[src/rtl/spi_slave_gen_if.sv]
// rtl/spi_slave_gen_if.sv - SPI pins plus RAM-side handshake bundle for spi_slave_gen
interface spi_slave_gen_if #(
  parameter int DATA_W = 8
);
  logic              ss_n;
  logic              mosi;
  logic              tx_valid;
  logic [DATA_W-1:0] tx_data;
  logic              miso;
  logic              rx_valid;
  logic [DATA_W+1:0] rx_data;
  logic              busy;
  logic              frame_err;
  logic              rd_pending;

  modport slave (
    input  ss_n, mosi, tx_valid, tx_data,
    output miso, rx_valid, rx_data, busy, frame_err, rd_pending
  );

  modport master (
    output ss_n, mosi, tx_valid, tx_data,
    input  miso, rx_valid, rx_data, busy, frame_err, rd_pending
  );
endinterface

[src/rtl/spi_slave_gen.sv]
// rtl/spi_slave_gen.sv - parametrised SPI slave front-end for the single-port RAM
// Frames are {cmd[1:0], payload}; mosi is sampled once per clk while ss_n is low.
module spi_slave_gen #(
  parameter int DATA_W     = 8,
  parameter int MSB_FIRST  = 1,
  parameter int TX_TIMEOUT = 16
) (
  input  logic           clk_i,
  input  logic           rst_i,
  spi_slave_gen_if.slave bus_io
);
  localparam int F  = DATA_W + 2;
  localparam int CW = $clog2(F);
  localparam int TW = $clog2(TX_TIMEOUT + 1);
  localparam logic [CW-1:0] CNT_RX   = CW'(F - 1);
  localparam logic [CW-1:0] CNT_TX   = CW'(DATA_W - 1);
  localparam logic [TW-1:0] TMO_LAST = TW'(TX_TIMEOUT - 1);

  typedef enum logic [2:0] {IDLE, CHK_CMD, RX, WAIT_TX, TX, DONE} state_t;

  state_t            state_q;
  logic [CW-1:0]     cnt_q;
  logic [TW-1:0]     tmo_q;
  logic [1:0]        cmd_q;
  logic [DATA_W-1:0] pay_q, pay_d;
  logic [DATA_W-1:0] txsh_q, txsh_d;
  logic              tx_bit;
  logic              miso_q, rx_valid_q, frame_err_q, rd_pending_q;
  logic [F-1:0]      rx_data_q;

  always_comb begin
    pay_d  = pay_q;
    txsh_d = txsh_q;
    tx_bit = 1'b0;
    if (MSB_FIRST != 0) begin
      pay_d  = (pay_q << 1) | DATA_W'(bus_io.mosi);
      txsh_d = txsh_q << 1;
      tx_bit = txsh_q[DATA_W-1];
    end else begin
      pay_d  = (pay_q >> 1) | (DATA_W'(bus_io.mosi) << (DATA_W - 1));
      txsh_d = txsh_q >> 1;
      tx_bit = txsh_q[0];
    end
  end

  always_ff @(posedge clk_i) begin
    if (rst_i) begin
      state_q      <= IDLE;
      cnt_q        <= '0;
      tmo_q        <= '0;
      cmd_q        <= '0;
      pay_q        <= '0;
      txsh_q       <= '0;
      miso_q       <= 1'b0;
      rx_valid_q   <= 1'b0;
      rx_data_q    <= '0;
      frame_err_q  <= 1'b0;
      rd_pending_q <= 1'b0;
    end else begin
      rx_valid_q  <= 1'b0;
      frame_err_q <= 1'b0;
      case (state_q)
        IDLE: begin
          miso_q <= 1'b0;
          cnt_q  <= '0;
          tmo_q  <= '0;
          if (!bus_io.ss_n) state_q <= CHK_CMD;
        end
        CHK_CMD: begin
          if (bus_io.ss_n) begin
            state_q     <= IDLE;
            frame_err_q <= 1'b1;
          end else begin
            cmd_q[1] <= bus_io.mosi;
            cnt_q    <= CNT_RX;
            state_q  <= RX;
          end
        end
        RX: begin
          // The load cycle completes the frame, so a release seen here is not an abort.
          if (cnt_q == '0) begin
            rx_data_q  <= {cmd_q, pay_q};
            rx_valid_q <= 1'b1;
            if (cmd_q == 2'b11) begin
              tmo_q   <= '0;
              state_q <= WAIT_TX;
            end else begin
              if (cmd_q == 2'b10) rd_pending_q <= 1'b1;
              state_q <= DONE;
            end
          end else if (bus_io.ss_n) begin
            state_q     <= IDLE;
            frame_err_q <= 1'b1;
            cnt_q       <= '0;
          end else begin
            if (cnt_q == CNT_RX) cmd_q[0] <= bus_io.mosi;
            else                 pay_q    <= pay_d;
            cnt_q <= cnt_q - 1'b1;
          end
        end
        WAIT_TX: begin
          if (bus_io.ss_n) begin
            state_q     <= IDLE;
            frame_err_q <= 1'b1;
            tmo_q       <= '0;
          end else if (bus_io.tx_valid) begin
            txsh_q  <= bus_io.tx_data;
            cnt_q   <= CNT_TX;
            tmo_q   <= '0;
            state_q <= TX;
          end else if (tmo_q == TMO_LAST) begin
            frame_err_q  <= 1'b1;
            rd_pending_q <= 1'b0;
            tmo_q        <= '0;
            state_q      <= DONE;
          end else begin
            tmo_q <= tmo_q + 1'b1;
          end
        end
        TX: begin
          if (bus_io.ss_n) begin
            state_q     <= IDLE;
            frame_err_q <= 1'b1;
            miso_q      <= 1'b0;
            cnt_q       <= '0;
          end else begin
            miso_q <= tx_bit;
            txsh_q <= txsh_d;
            if (cnt_q == '0) begin
              rd_pending_q <= 1'b0;
              state_q      <= DONE;
            end else begin
              cnt_q <= cnt_q - 1'b1;
            end
          end
        end
        DONE: begin
          miso_q <= 1'b0;
          if (bus_io.ss_n) state_q <= IDLE;
        end
        default: state_q <= IDLE;
      endcase
    end
  end

  assign bus_io.miso       = miso_q;
  assign bus_io.rx_valid   = rx_valid_q;
  assign bus_io.rx_data    = rx_data_q;
  assign bus_io.busy       = (state_q != IDLE);
  assign bus_io.frame_err  = frame_err_q;
  assign bus_io.rd_pending = rd_pending_q;
endmodule

[src/flat_wrapper.sv]
// flat-port wrapper written by rule: the top's interface ports become plain ports
module spi_slave_gen_flat 
#(
  parameter int DATA_W     = 8,
  parameter int MSB_FIRST  = 1,
  parameter int TX_TIMEOUT = 16
)
  (clk_i, rst_i, bus_io_ss_n, bus_io_mosi, bus_io_tx_valid, bus_io_tx_data, bus_io_miso, bus_io_rx_valid, bus_io_rx_data, bus_io_busy, bus_io_frame_err, bus_io_rd_pending);
  spi_slave_gen_if #(.DATA_W(DATA_W)) bus_io_i ();
  input  logic clk_i;
  input  logic rst_i;
  input wire logic [$bits(bus_io_i.ss_n)-1:0] bus_io_ss_n;
  input wire logic [$bits(bus_io_i.mosi)-1:0] bus_io_mosi;
  input wire logic [$bits(bus_io_i.tx_valid)-1:0] bus_io_tx_valid;
  input wire logic [$bits(bus_io_i.tx_data)-1:0] bus_io_tx_data;
  output wire logic [$bits(bus_io_i.miso)-1:0] bus_io_miso;
  output wire logic [$bits(bus_io_i.rx_valid)-1:0] bus_io_rx_valid;
  output wire logic [$bits(bus_io_i.rx_data)-1:0] bus_io_rx_data;
  output wire logic [$bits(bus_io_i.busy)-1:0] bus_io_busy;
  output wire logic [$bits(bus_io_i.frame_err)-1:0] bus_io_frame_err;
  output wire logic [$bits(bus_io_i.rd_pending)-1:0] bus_io_rd_pending;
  assign bus_io_i.ss_n = bus_io_ss_n;
  assign bus_io_i.mosi = bus_io_mosi;
  assign bus_io_i.tx_valid = bus_io_tx_valid;
  assign bus_io_i.tx_data = bus_io_tx_data;
  assign bus_io_miso = bus_io_i.miso;
  assign bus_io_rx_valid = bus_io_i.rx_valid;
  assign bus_io_rx_data = bus_io_i.rx_data;
  assign bus_io_busy = bus_io_i.busy;
  assign bus_io_frame_err = bus_io_i.frame_err;
  assign bus_io_rd_pending = bus_io_i.rd_pending;
  spi_slave_gen #(.DATA_W(DATA_W), .MSB_FIRST(MSB_FIRST), .TX_TIMEOUT(TX_TIMEOUT)) u_core (.clk_i(clk_i), .rst_i(rst_i), .bus_io(bus_io_i));
endmodule
[config.mk]
export PLATFORM = asap7
export DESIGN_NAME = spi_slave_gen_flat
export DESIGN_NICKNAME = d
export VERILOG_FILES = /design/src/rtl/spi_slave_gen_if.sv /design/src/rtl/spi_slave_gen.sv /design/src/flat_wrapper.sv
export SDC_FILE = /design/constraint.sdc
export NUM_CORES = 1
export LEC_CHECK = 0
export ABC_AREA = 1
export BUFFER_PORTS_ARGS = -buffer_cell BUFx2_ASAP7_75t_R
export CAP_MARGIN = 40
export CORE_MARGIN = 1
export CORE_UTILIZATION = 40
export CORNER = BC
export CTS_BUF_LIST = BUFx16f_ASAP7_75t_R
export DETAILED_ROUTE_END_ITERATION = 16
export SYNTH_ARGS = -nofsm -noshare
export SYNTH_HDL_FRONTEND = slang
export SYNTH_SLANG_ARGS = --single-unit
[constraint.sdc]
# times in ps, capacitances in fF
create_clock -name clk_i -period 240 [get_ports clk_i]
set_input_delay 0 -clock clk_i [delete_from_list [all_inputs] [get_ports clk_i]]
set_output_delay 0 -clock clk_i [all_outputs]
set_load 3 [all_outputs]
== Word-level counts from Yosys, hierarchy flattened ==
Index checks and enable logic that the tools add are counted.
Operators by class
  $add $sub $neg: 2
  multiply operators: 0
  div/mod/pow operators: 0
  $lt $le $gt $ge: 0
  equality and inequality tests: 25
  shift-type cells: 0
  muxes and demuxes: 47
  bitwise operators: 5
  reductions and logical operators: 20
Operators with widths (number)
  2-to-1 mux 4 bit: 7
  2-to-1 mux 3 bit: 9
  2-to-1 mux 5 bit: 5
  2-to-1 mux 8 bit: 3
  case mux 4 bit (5 select lines): 1
  case mux 3 bit (6 select lines): 1
  != test 2 bit (second input constant): 8
  case mux 8 bit (2 select lines): 1
  2-to-1 mux 1 bit: 15
  case mux 5 bit (3 select lines): 1
  AND reduction 4 bit: 3
  != test 2 x 1 -> 1 bit (second input constant): 5
  AND reduction 9 bit: 1
  nonzero test 3 bit: 3
  bitwise OR 8 x 1 -> 8 bit: 1
  == test 3 x 2 -> 1 bit (second input constant): 2
  == test 3 bit (second input constant): 2
  case mux 1 bit (3 select lines): 2
  AND reduction 3 bit: 2
  AND reduction 6 bit: 1
  OR reduction 2 bit: 3
  adder 5 x 1 -> 5 bit (second input constant): 1
  == test 5 x 4 -> 1 bit (second input constant): 1
  nonzero test 5 bit: 1
  14 further kinds: 20
Storage, ports and cells
  flip-flop bits (word level): 44
  latch bits: 0
  bits in writable memories: 0
  bits in read-only memories: 0
  input bits: 13
  output and inout port bits: 15
  word-level logic and storage cells: 111
  memories: 0

== Logic depth before layout (Yosys ltp) ==
Gate-level depths: netlist of the first run.
  depth in word-level cells: 5
  gate-level depth with buffers: 9
  depth with buffers taken out: 9

== Least setup slack after synthesis of the first run ==
No wires, ideal clock.
  kind: register to register
  start point: reg u_core.state_q[2]
  end point: reg u_core.txsh_q[0]
  setup time: 15.2 ps
  arrival time: 185.5 ps
  required time: 224.8 ps
  path slack: 39.3 ps
  stages on the path, launching flop included: 10
  path buffers: 2
  period minus slack after synthesis: 200.7 ps
  path through: DFFHQNx1 -> INVx6 -> NOR2x2 -> NAND2x2 -> NAND2x2 -> AND3x1 -> BUFx6f -> BUFx12f -> OAI21x1 -> AOI21x1
On the way
  word-level cells in the longest chain between the ends: 3
  elaborated cells on any way between the ends: 8
  those cells by class: eq/ne: 5; mux: 1; reduce/logical: 2
RTL lines
  start: declaration: RTL line spi_slave_gen.sv:21  | state_t state_q;
  start signal: assignment: RTL line spi_slave_gen.sv:48  | state_q <= IDLE;
  start signal: assignment: RTL line spi_slave_gen.sv:67  | if (!bus_io.ss_n) state_q <= CHK_CMD;
  start signal: assignment: RTL line spi_slave_gen.sv:71  | state_q <= IDLE;
  == test 3 x 2 -> 1 bit / == test 3 bit (equally long branches): RTL line spi_slave_gen.sv:62  | case (state_q)
  != test 2 bit (no source line) / nonzero test 2 bit (equally long branches)
  AND reduction 4 bit (no source line)
  end signal: assignment: RTL line spi_slave_gen.sv:107  | txsh_q <= bus_io.tx_data;
  end signal: assignment: RTL line spi_slave_gen.sv:128  | txsh_q <= txsh_d;
  end: declaration: RTL line spi_slave_gen.sv:26  | logic [DATA_W-1:0] txsh_q, txsh_d;
Parallel ways exist; a longest one is shown, timed or not.
A chain may end at the register's enable or synchronous reset.

== Worst setup path after layout of the first run ==
  start point: reg u_core.state_q[0]
  end point: reg u_core.cnt_q[1]
On the way
  word-level cells in the longest chain between the ends: 3
  elaborated cells on any way between the ends: 13
  those cells by class: eq/ne: 9; mux: 1; reduce/logical: 3
RTL lines
  == test 3 bit (tied with other cells): RTL line spi_slave_gen.sv:62
  != test 3 bit (no source line) (tied with other cells)
  AND reduction 6 bit (no source line)
  end signal: assignment: RTL line spi_slave_gen.sv:98  | cnt_q <= cnt_q - 1'b1;
  end signal: assignment: RTL line spi_slave_gen.sv:133  | cnt_q <= cnt_q - 1'b1;
  end: declaration: RTL line spi_slave_gen.sv:22  | logic [CW-1:0] cnt_q;
Parallel ways exist; a longest one is shown, timed or not.

==> results of run 1 <==
[repair_timing]
| item | in CTS | in global routing |
|---|---|---|
| gates resized for setup | 0 | 0 |
| setup buffers | 0 | 0 |
| hold endpoints to repair | 10 | 0 |
| hold buffers | 11 | 0 |
[placed cells by master (no fill, tap or decap)]
cell type and instances:
AND2x2_ASAP7_75t_R 7, AO21x1_ASAP7_75t_R 13, AOI21x1_ASAP7_75t_R 28, INVx3_ASAP7_75t_R 1, INVx2_ASAP7_75t_R 3, BUFx2_ASAP7_75t_R 38
OR2x2_ASAP7_75t_R 1, BUFx3_ASAP7_75t_R 7, OAI22x1_ASAP7_75t_R 1, OR4x1_ASAP7_75t_R 3, AOI211x1_ASAP7_75t_R 1, INVx6_ASAP7_75t_R 2
XOR2x2_ASAP7_75t_R 3, NAND3x1_ASAP7_75t_R 3, INVx4_ASAP7_75t_R 1, OA211x2_ASAP7_75t_R 1, NAND3x2_ASAP7_75t_R 1, OAI21x1_ASAP7_75t_R 14
INVx1_ASAP7_75t_R 49, NOR2x1_ASAP7_75t_R 22, OA21x2_ASAP7_75t_R 31, NOR2x2_ASAP7_75t_R 3, DFFHQNx1_ASAP7_75t_R 44, NAND2x2_ASAP7_75t_R 7
XNOR2x2_ASAP7_75t_R 2, OA22x2_ASAP7_75t_R 1, NOR3x1_ASAP7_75t_R 2, AOI22x1_ASAP7_75t_R 1, NAND2x1_ASAP7_75t_R 42, BUFx16f_ASAP7_75t_R 6
AND3x1_ASAP7_75t_R 3
[state kept, by name (all words and copies together), names as in the netlist]
register	flops
u_core.bus_io.rx_data	10
u_core.pay_q	8
u_core.txsh_q	8
u_core.tmo_q	5
u_core.cnt_q	4
u_core.state_q	3
u_core.cmd_q	2
u_core.bus_io.frame_err	1
u_core.bus_io.miso	1
u_core.bus_io.rd_pending	1
u_core.bus_io.rx_valid	1
[synth_stat cells]
master / count / area, µm²
BUFx12f_ASAP7_75t_R: 1 / 0.262
AOI21x1_ASAP7_75t_R: 28 / 3.27
OA21x2_ASAP7_75t_R: 31 / 3.16
NAND3x2_ASAP7_75t_R: 1 / 0.292
INVx6_ASAP7_75t_R: 1 / 0.117
AOI22x1_ASAP7_75t_R: 1 / 0.146
NAND2x2_ASAP7_75t_R: 7 / 1.02
AO21x1_ASAP7_75t_R: 13 / 1.14
OR2x2_ASAP7_75t_R: 1 / 0.0875
AOI211x1_ASAP7_75t_R: 1 / 0.175
BUFx6f_ASAP7_75t_R: 4 / 0.583
NOR3x1_ASAP7_75t_R: 2 / 0.321
NOR2x1_ASAP7_75t_R: 22 / 1.92
OA211x2_ASAP7_75t_R: 1 / 0.117
INVx1_ASAP7_75t_R: 49 / 2.14
DFFHQNx1_ASAP7_75t_R: 44 / 12.8
BUFx2_ASAP7_75t_R: 7 / 0.510
OAI21x1_ASAP7_75t_R: 14 / 1.63
NAND2x1_ASAP7_75t_R: 42 / 3.67
AND2x2_ASAP7_75t_R: 7 / 0.612
AND3x1_ASAP7_75t_R: 3 / 0.262
NOR2x2_ASAP7_75t_R: 3 / 0.437
INVx4_ASAP7_75t_R: 1 / 0.0875
NAND3x1_ASAP7_75t_R: 3 / 0.481
INVx2_ASAP7_75t_R: 3 / 0.175
OR4x1_ASAP7_75t_R: 3 / 0.306
XNOR2x2_ASAP7_75t_R: 2 / 0.321
OA22x2_ASAP7_75t_R: 1 / 0.146
XOR2x2_ASAP7_75t_R: 3 / 0.481
OAI22x1_ASAP7_75t_R: 1 / 0.146
[cells by family (layout without fill, tap and decap cells)]
| kind of cell | Yosys count | in the layout | synth area share, % |
|---|---|---|---|
| AOI/OAI and AO/OA | 91 | 91 | 26.9 |
| xor gates and xnor gates | 5 | 5 | 2.18 |
| buffers and inverters | 66 | 107 | 10.5 |
| DFF | 44 | 44 | 34.8 |
| and+or+nand+nor | 94 | 94 | 25.6 |
[area by class of cell]
class                   count  area [µm²]
well taps                  70        2.04
flip-flops and latches     44        12.8
fillers                   480        47.3
multi-input cells         190        20.1
inverters                  54        2.52
repair buffers             45        3.38
clock inverters             2       0.190
clock buffers               6        1.92
[worst register-to-register path, stage by stage (launching register included)]
cell and delay [ps]:
DFFHQNx1_ASAP7_75t_R 48, BUFx3_ASAP7_75t_R 28, NAND2x2_ASAP7_75t_R 16, NOR2x1_ASAP7_75t_R 19, NAND2x1_ASAP7_75t_R 20, AO21x1_ASAP7_75t_R 19
NAND2x1_ASAP7_75t_R 21, INVx2_ASAP7_75t_R 13, NAND2x1_ASAP7_75t_R 8, AOI21x1_ASAP7_75t_R 9
[power groups by stage]
stage          combinational (mW)  sequential, mW  clock, mW
4_1_cts                     0.148           0.308      0.362
6_report                    0.147           0.307      0.358
2_1_floorplan               0.128           0.312          0
5_1_grt                     0.155           0.308      0.369
3_5_place_dp                0.144           0.315          0
3_3_place_gp                0.144           0.315          0
[worst paths after layout]
check	startpoint	to	slack [ps]	cells after the start
max reg2reg	u_core.state_q[0]	u_core.cnt_q[1]	27	9
max	u_core.state_q[0]	u_core.cnt_q[1]	27	9
min reg2reg	u_core.tmo_q[4]	u_core.tmo_q[4]	37	1
min	rst_i	u_core.cnt_q[2]	2	4
[stage by stage]
step / hold WS [ps] / power (mW) / util [%] / instance area [µm²]
5_1_grt: 3.95 / 0.831 / 47.7 / 43.0
3_3_place_gp: 18.0 / 0.459 / 44.4 / 40.1
6_report: 1.59 / 0.813 / 47.7 / 43.0
4_1_cts: 1.53 / 0.817 / 47.7 / 43.0
3_5_place_dp: 18.4 / 0.459 / 44.4 / 40.1
2_1_floorplan: 4.58 / 0.441 / - / 36.9
[layer usage]
metal	track usage [%]	part of all wire [%]	up-vias
M1	-	-	1023
M2	12.6	42	1276
M3	11.6	48	79
M4	1.95	6.5	22
M5	2.02	3.8	0
M6	0	0	0
M7	0	0	-
==> impl_metrics.prom, run 1 <==
# TYPE chip_impl_metric gauge
chip_impl_info{name="status",value="finished clean"} 1
chip_impl_info{name="cp_top_family",value="simple AND/OR/NAND/NOR gates"} 1
chip_impl_metric{name="p_switching",unit="mW"} 0.219
chip_impl_metric{name="route.detailed.wl_per_inst",unit="µm"} 1.46
chip_impl_metric{name="tritoncts.num_buffers",unit=""} 5
chip_impl_metric{name="dp_slack",unit="ps"} 25.0
chip_impl_metric{name="finClkSkew",unit="ps"} 2.12
chip_impl_metric{name="place.detailed.hpwl",unit="µm"} 454
chip_impl_metric{name="grt_first_pass_wirelength",unit="µm"} 1020
chip_impl_metric{name="drt_iter0_drc",unit=""} 43
chip_impl_metric{name="drt-vias-per-instance",unit=""} 5.84
chip_impl_metric{name="timing_hold_violations_final",unit=""} 0
chip_impl_metric{name="postRouteAntennaNets",unit=""} 0
chip_impl_metric{name="detailedRoute.firstPassIterationCount",unit=""} 2
chip_impl_info{name="timing.hold.worst.class",value="primary input to register"} 1
chip_impl_metric{name="die_x",unit="µm"} 11.6
chip_impl_metric{name="tritoncts_num_sinks",unit=""} 44
chip_impl_metric{name="timing.max_slew.rel_slack",unit="%"} 79.8
chip_impl_metric{name="setup_slack",unit="ps"} 26.6
chip_impl_metric{name="non_filler_instance_count_after_layout",unit=""} 411
chip_impl_info{name="timing.critical_path.cells",value="BUFx3, NAND2x2, NOR2x1, NAND2x1, AO21x1, NAND2x1, INVx2, NAND2x1, AOI21x1"} 1
chip_impl_metric{name="post-route-drc-count",unit=""} 0
chip_impl_metric{name="period_needed",unit="ps"} 213
chip_impl_metric{name="yosysSeqAreaShare",unit="%"} 34.8
chip_impl_metric{name="number_of_global_route_vias_before_repair",unit=""} 2367
chip_impl_metric{name="switching_part_of_the_total",unit="%"} 27.0
chip_impl_metric{name="antenna_cells",unit=""} 0
chip_impl_metric{name="syn_avg_cell_area",unit="µm²"} 0.123
chip_impl_metric{name="fin_setup_tns",unit="ps"} 0
chip_impl_metric{name="clk_pin_slew",unit="ps"} 10
chip_impl_info{name="cp_slowest_cell",value="DFFHQNx1_ASAP7_75t_R"} 1
chip_impl_metric{name="cp_max_fo",unit=""} 6
chip_impl_info{name="crit_type",value="register to register"} 1
chip_impl_metric{name="detailroute.via_count",unit=""} 2400
chip_impl_metric{name="m2_length",unit="µm"} 251
chip_impl_metric{name="yosys_warnings",unit=""} 1
chip_impl_metric{name="netlist_area",unit="µm²"} 36.9
chip_impl_metric{name="report.final.setup_viol",unit=""} 0
chip_impl_metric{name="gpl.final_weighted_congestion",unit=""} 0.599
chip_impl_info{name="kind_of_end_point_of_the_critical_path",value="register"} 1
chip_impl_metric{name="post_route_cells_drive_above_1_share",unit="%"} 33.7
chip_impl_metric{name="groute.usage.overall",unit="%"} 5.77
chip_impl_info{name="grt_setup_unrepaired",value="false"} 1
chip_impl_metric{name="internal-power",unit="mW"} 0.593
chip_impl_info{name="startpoint_type",value="register"} 1
chip_impl_metric{name="achievable_clock_frequency",unit="MHz"} 4690
chip_impl_metric{name="power_density",unit="nW/µm²"} 18900
chip_impl_metric{name="final_count_of_pins_violating_max_slew",unit=""} 0
chip_impl_metric{name="power.share.combinational",unit="%"} 18.1
chip_impl_metric{name="routed_wl_m3",unit="µm"} 288
chip_impl_metric{name="power_leakage",unit="nW"} 28.4
chip_impl_metric{name="clockPowerShare",unit="%"} 44.1
chip_impl_info{name="clock_tree_from_tritoncts",value="built"} 1
chip_impl_metric{name="port-buffer-count",unit=""} 27
chip_impl_metric{name="start_util",unit="%"} 40.8
chip_impl_metric{name="globalRoute.totalOverflow",unit=""} 0
chip_impl_metric{name="worst-endpoint-arrival",unit="ps"} 233
chip_impl_metric{name="cts_htree_levels",unit=""} 2
chip_impl_metric{name="maxCapViolCount",unit=""} 0
chip_impl_info{name="cts_root_buf",value="BUFx16f_ASAP7_75t_R"} 1
chip_impl_metric{name="syn_inst",unit=""} 300
chip_impl_metric{name="die_h",unit="µm"} 11.6
chip_impl_metric{name="rows",unit=""} 35
chip_impl_metric{name="io_pins",unit=""} 28
chip_impl_metric{name="nNetsFinal",unit=""} 353
chip_impl_metric{name="worstSkewPairLatency",unit="ps"} 32
chip_impl_metric{name="worst_max_slew_pin_slew",unit="ps"} 64.5
chip_impl_metric{name="die_footprint",unit="µm²"} 135
chip_impl_metric{name="postSynthNetCount",unit=""} 313
chip_impl_metric{name="wl_m4",unit="µm"} 39
chip_impl_metric{name="bufs_on_longest_clock_path",unit=""} 2
chip_impl_metric{name="synth-seq-cells",unit=""} 44
chip_impl_metric{name="data_required_time_at_the_worst_endpoint",unit="ps"} 260
chip_impl_metric{name="dpl.cell_count",unit=""} 392
chip_impl_metric{name="final_critical_path_share_of_the_clock_period",unit="%"} 88.9
chip_impl_metric{name="critical_path_buf_inv_count",unit=""} 2
chip_impl_metric{name="routed_wl",unit="µm"} 601
chip_impl_metric{name="worst_stage_delay_on_the_critical_path",unit="ps"} 48
chip_impl_metric{name="irDropWorstVdd",unit="mV"} 9.82
chip_impl_metric{name="core_region_area",unit="µm²"} 90.3
chip_impl_metric{name="layout-area-overhead-vs-synth",unit="%"} 16.8
chip_impl_metric{name="synth.distinct_cells",unit=""} 30
chip_impl_metric{name="seq_power_share",unit="%"} 37.8
chip_impl_metric{name="grt_start_max_net_pins",unit=""} 22
chip_impl_info{name="critical_path_most_common_cell",value="NAND2x1_ASAP7_75t_R"} 1
Note: power is estimated with default switching activity, not from simulation.
==> run 2: changes to the inputs <==
--- a/config.mk
+++ b/config.mk
@@ -13,6 +13,7 @@
 export CORNER = BC
 export CTS_BUF_LIST = BUFx16f_ASAP7_75t_R
 export DETAILED_ROUTE_END_ITERATION = 16
+export MAX_ROUTING_LAYER = M5
 export SYNTH_ARGS = -nofsm -noshare
 export SYNTH_HDL_FRONTEND = slang
 export SYNTH_SLANG_ARGS = --single-unit
==> impl_metrics.prom, run 2 (synthesis gave the netlist of run 1 again) <==
# TYPE chip_impl_metric gauge
chip_impl_info{name="status",value="finished clean"} 1
chip_impl_metric{name="antenna_cells",unit=""} 0
chip_impl_metric{name="use_m3",unit="%"} 11.2
chip_impl_metric{name="drt-vias-per-instance",unit=""} 5.82
chip_impl_metric{name="rows",unit=""} 35
chip_impl_info{name="cp_slowest_cell",value="DFFHQNx1_ASAP7_75t_R"} 1
chip_impl_info{name="crit_type",value="register to register"} 1
chip_impl_metric{name="p_switching",unit="mW"} 0.218
chip_impl_metric{name="period_needed",unit="ps"} 212
chip_impl_info{name="mostFrequentLayoutCells",value="INVx1_ASAP7_75t_R (49), DFFHQNx1_ASAP7_75t_R (44), NAND2x1_ASAP7_75t_R (42), BUFx2_ASAP7_75t_R (38), OA21x2_ASAP7_75t_R (31)"} 1
chip_impl_metric{name="finish.utilization",unit="%"} 47.7
chip_impl_metric{name="detailroute.via_count",unit=""} 2390
chip_impl_metric{name="globalRoute.totalOverflow",unit=""} 0
chip_impl_metric{name="grt_start_max_net_pins",unit=""} 22
chip_impl_metric{name="die_x",unit="µm"} 11.6
chip_impl_metric{name="seq_power_share",unit="%"} 37.8
chip_impl_metric{name="post_dp_cell_area",unit="µm²"} 40.1
chip_impl_metric{name="route.detailed.wl_per_inst",unit="µm"} 1.45
chip_impl_metric{name="critical_path_buf_inv_count",unit=""} 1
chip_impl_metric{name="layout.filler_cells",unit=""} 485
chip_impl_metric{name="maxCapViolCount",unit=""} 0
chip_impl_info{name="grt_setup_unrepaired",value="false"} 1
chip_impl_metric{name="fin_setup_tns",unit="ps"} 0
chip_impl_metric{name="gr-usage-m4",unit="%"} 1.33
chip_impl_metric{name="postRouteAntennaNets",unit=""} 0
chip_impl_metric{name="post_route_cells_drive_above_1_share",unit="%"} 33.7
chip_impl_metric{name="worst_stage_delay_on_the_critical_path",unit="ps"} 49
chip_impl_metric{name="irDropWorstVdd",unit="mV"} 5.62
chip_impl_info{name="kind_of_end_point_of_the_critical_path",value="register"} 1
chip_impl_metric{name="clk_pin_slew",unit="ps"} 11
chip_impl_metric{name="groute.usage.overall",unit="%"} 7.42
chip_impl_metric{name="number_of_global_route_vias_before_repair",unit=""} 2321
chip_impl_info{name="grt_busiest_layer",value="M2"} 1
chip_impl_metric{name="setup.reg_to_reg.worst_slack",unit="ps"} 28
chip_impl_metric{name="worst-endpoint-arrival",unit="ps"} 232
chip_impl_metric{name="place.detailed.hpwl",unit="µm"} 451
chip_impl_info{name="cts_root_buf",value="BUFx16f_ASAP7_75t_R"} 1
chip_impl_metric{name="use_m2",unit="%"} 13.3
chip_impl_metric{name="io_pins",unit=""} 28
chip_impl_metric{name="data_required_time_at_the_worst_endpoint",unit="ps"} 260
chip_impl_metric{name="worst_max_slew_pin_slew",unit="ps"} 65.5
chip_impl_metric{name="cts_htree_levels",unit=""} 2
chip_impl_metric{name="power.share.combinational",unit="%"} 18.1
chip_impl_metric{name="finClkSkew",unit="ps"} 2.83
chip_impl_metric{name="routed_wl",unit="µm"} 596
chip_impl_metric{name="internal-power",unit="mW"} 0.593
chip_impl_metric{name="die_h",unit="µm"} 11.6
chip_impl_metric{name="worstSkewPairLatency",unit="ps"} 33
chip_impl_metric{name="final_count_of_pins_violating_max_slew",unit=""} 0
chip_impl_metric{name="gpl.final_weighted_congestion",unit=""} 0.657
chip_impl_metric{name="die_footprint",unit="µm²"} 135
chip_impl_metric{name="timing.max_slew.rel_slack",unit="%"} 79.5
chip_impl_metric{name="bufs_on_longest_clock_path",unit=""} 2
chip_impl_metric{name="tritoncts_num_sinks",unit=""} 44
chip_impl_metric{name="cp_max_fo",unit=""} 9
chip_impl_metric{name="power_density",unit="nW/µm²"} 18900
chip_impl_metric{name="dp_slack",unit="ps"} 25.0
chip_impl_metric{name="grt_first_pass_wirelength",unit="µm"} 1020
chip_impl_metric{name="largest_reg_flops",unit=""} 10
chip_impl_metric{name="drt_iter0_drc",unit=""} 39
chip_impl_metric{name="nNetsFinal",unit=""} 353
chip_impl_metric{name="final_critical_path_share_of_the_clock_period",unit="%"} 88.5
chip_impl_metric{name="start_util",unit="%"} 40.8
chip_impl_info{name="clock_tree_from_tritoncts",value="built"} 1
chip_impl_metric{name="power_leakage",unit="nW"} 28.4
chip_impl_metric{name="detailedRoute.firstPassIterationCount",unit=""} 3
chip_impl_metric{name="setup_slack",unit="ps"} 27.6
chip_impl_info{name="cp_top_family",value="simple AND/OR/NAND/NOR gates"} 1
chip_impl_metric{name="report.final.setup_viol",unit=""} 0
chip_impl_info{name="timing.hold.worst.class",value="primary input to register"} 1
chip_impl_metric{name="tritoncts.num_buffers",unit=""} 5
chip_impl_metric{name="port-buffer-count",unit=""} 27
chip_impl_metric{name="post-route-drc-count",unit=""} 0
chip_impl_info{name="layout_commonest_cell",value="INVx1_ASAP7_75t_R"} 1
chip_impl_metric{name="layout-area-overhead-vs-synth",unit="%"} 16.8
chip_impl_metric{name="holdWs",unit="ps"} 0.946
chip_impl_info{name="startpoint_type",value="register"} 1
chip_impl_metric{name="timing_hold_violations_final",unit=""} 0
chip_impl_metric{name="core_region_area",unit="µm²"} 90.3
chip_impl_info{name="critical_path_most_common_cell",value="NAND2x2_ASAP7_75t_R"} 1
chip_impl_metric{name="switching_part_of_the_total",unit="%"} 26.9
chip_impl_info{name="timing.critical_path.cells",value="NAND2x1, NOR2x1, NAND2x2, NAND2x2, NOR2x2, NAND2x2, INVx4, NAND2x1, AOI21x1"} 1
chip_impl_metric{name="clockPowerShare",unit="%"} 44.0
chip_impl_metric{name="final_area",unit="µm²"} 43.0
chip_impl_metric{name="achievable_clock_frequency",unit="MHz"} 4710
[run 2: stage by stage]
| step | power, mW | instances |
|---|---|---|
| after CTS | 0.818 | 411 |
| final | 0.812 | 411 |
| after floorplan | 0.441 | 300 |
| after detailed placement | 0.459 | 392 |
| after global routing | 0.831 | 411 |
| after global placement | 0.459 | 392 |
[run 2: final timing paths]
kind / startpoint / to / cells after the start
setup / recovery: u_core.cnt_q[0] / u_core.pay_q[1] / 9
hold / removal: rst_i / u_core.cnt_q[3] / 4
setup reg to reg: u_core.cnt_q[0] / u_core.pay_q[1] / 9
hold reg to reg: u_core.tmo_q[4] / u_core.tmo_q[4] / 1
[run 2: routing by layer]
metal  vias to the layer above  routed length [µm]  share of wire (%)
M1                        1023                   -                  -
M2                        1268                 259                 43
M3                          79                 285                 48
M4                          20                  28                4.7
M5                           0                  22                3.7
M6                           0                   0                  0
M7                           -                   0                  0
[run 2: tightest hold or removal path, delay by kind of cell]
kind / cells / cell delay (ps)
buf+inv: 2 / 28
compound gates: 1 / 9
simple gates: 1 / 7
[run 2: repair_timing]
item                                    in CTS  in global routing
gates resized for setup                      0                  0
endpoints found under the setup margin       0                  0
hold endpoints to repair                    10                  0
setup buffers                                0                  0
hold buffers                                11                  0
[run 2: layout make-up]
type | count | area [µm²] | area share, %
Multi-Input combinational cell | 190 | 20.1 | 46.8
Sequential cell | 44 | 12.8 | 29.8
Clock buffer | 6 | 1.92 | 4.47
Inverter | 54 | 2.52 | 5.86
Timing Repair Buffer | 45 | 3.38 | 7.86
Clock inverter | 2 | 0.190 | 0.440
Tap cell | 70 | 2.04 | 4.74
[run 2: power groups by stage]
| stage | registers, mW | logic (mW) | clock network [mW] |
|---|---|---|---|
| after global routing | 0.308 | 0.154 | 0.369 |
| after global placement | 0.315 | 0.144 | 0 |
| after floorplan | 0.312 | 0.128 | 0 |
| after CTS | 0.308 | 0.148 | 0.362 |
| after detailed placement | 0.315 | 0.144 | 0 |
| final | 0.307 | 0.147 | 0.357 |
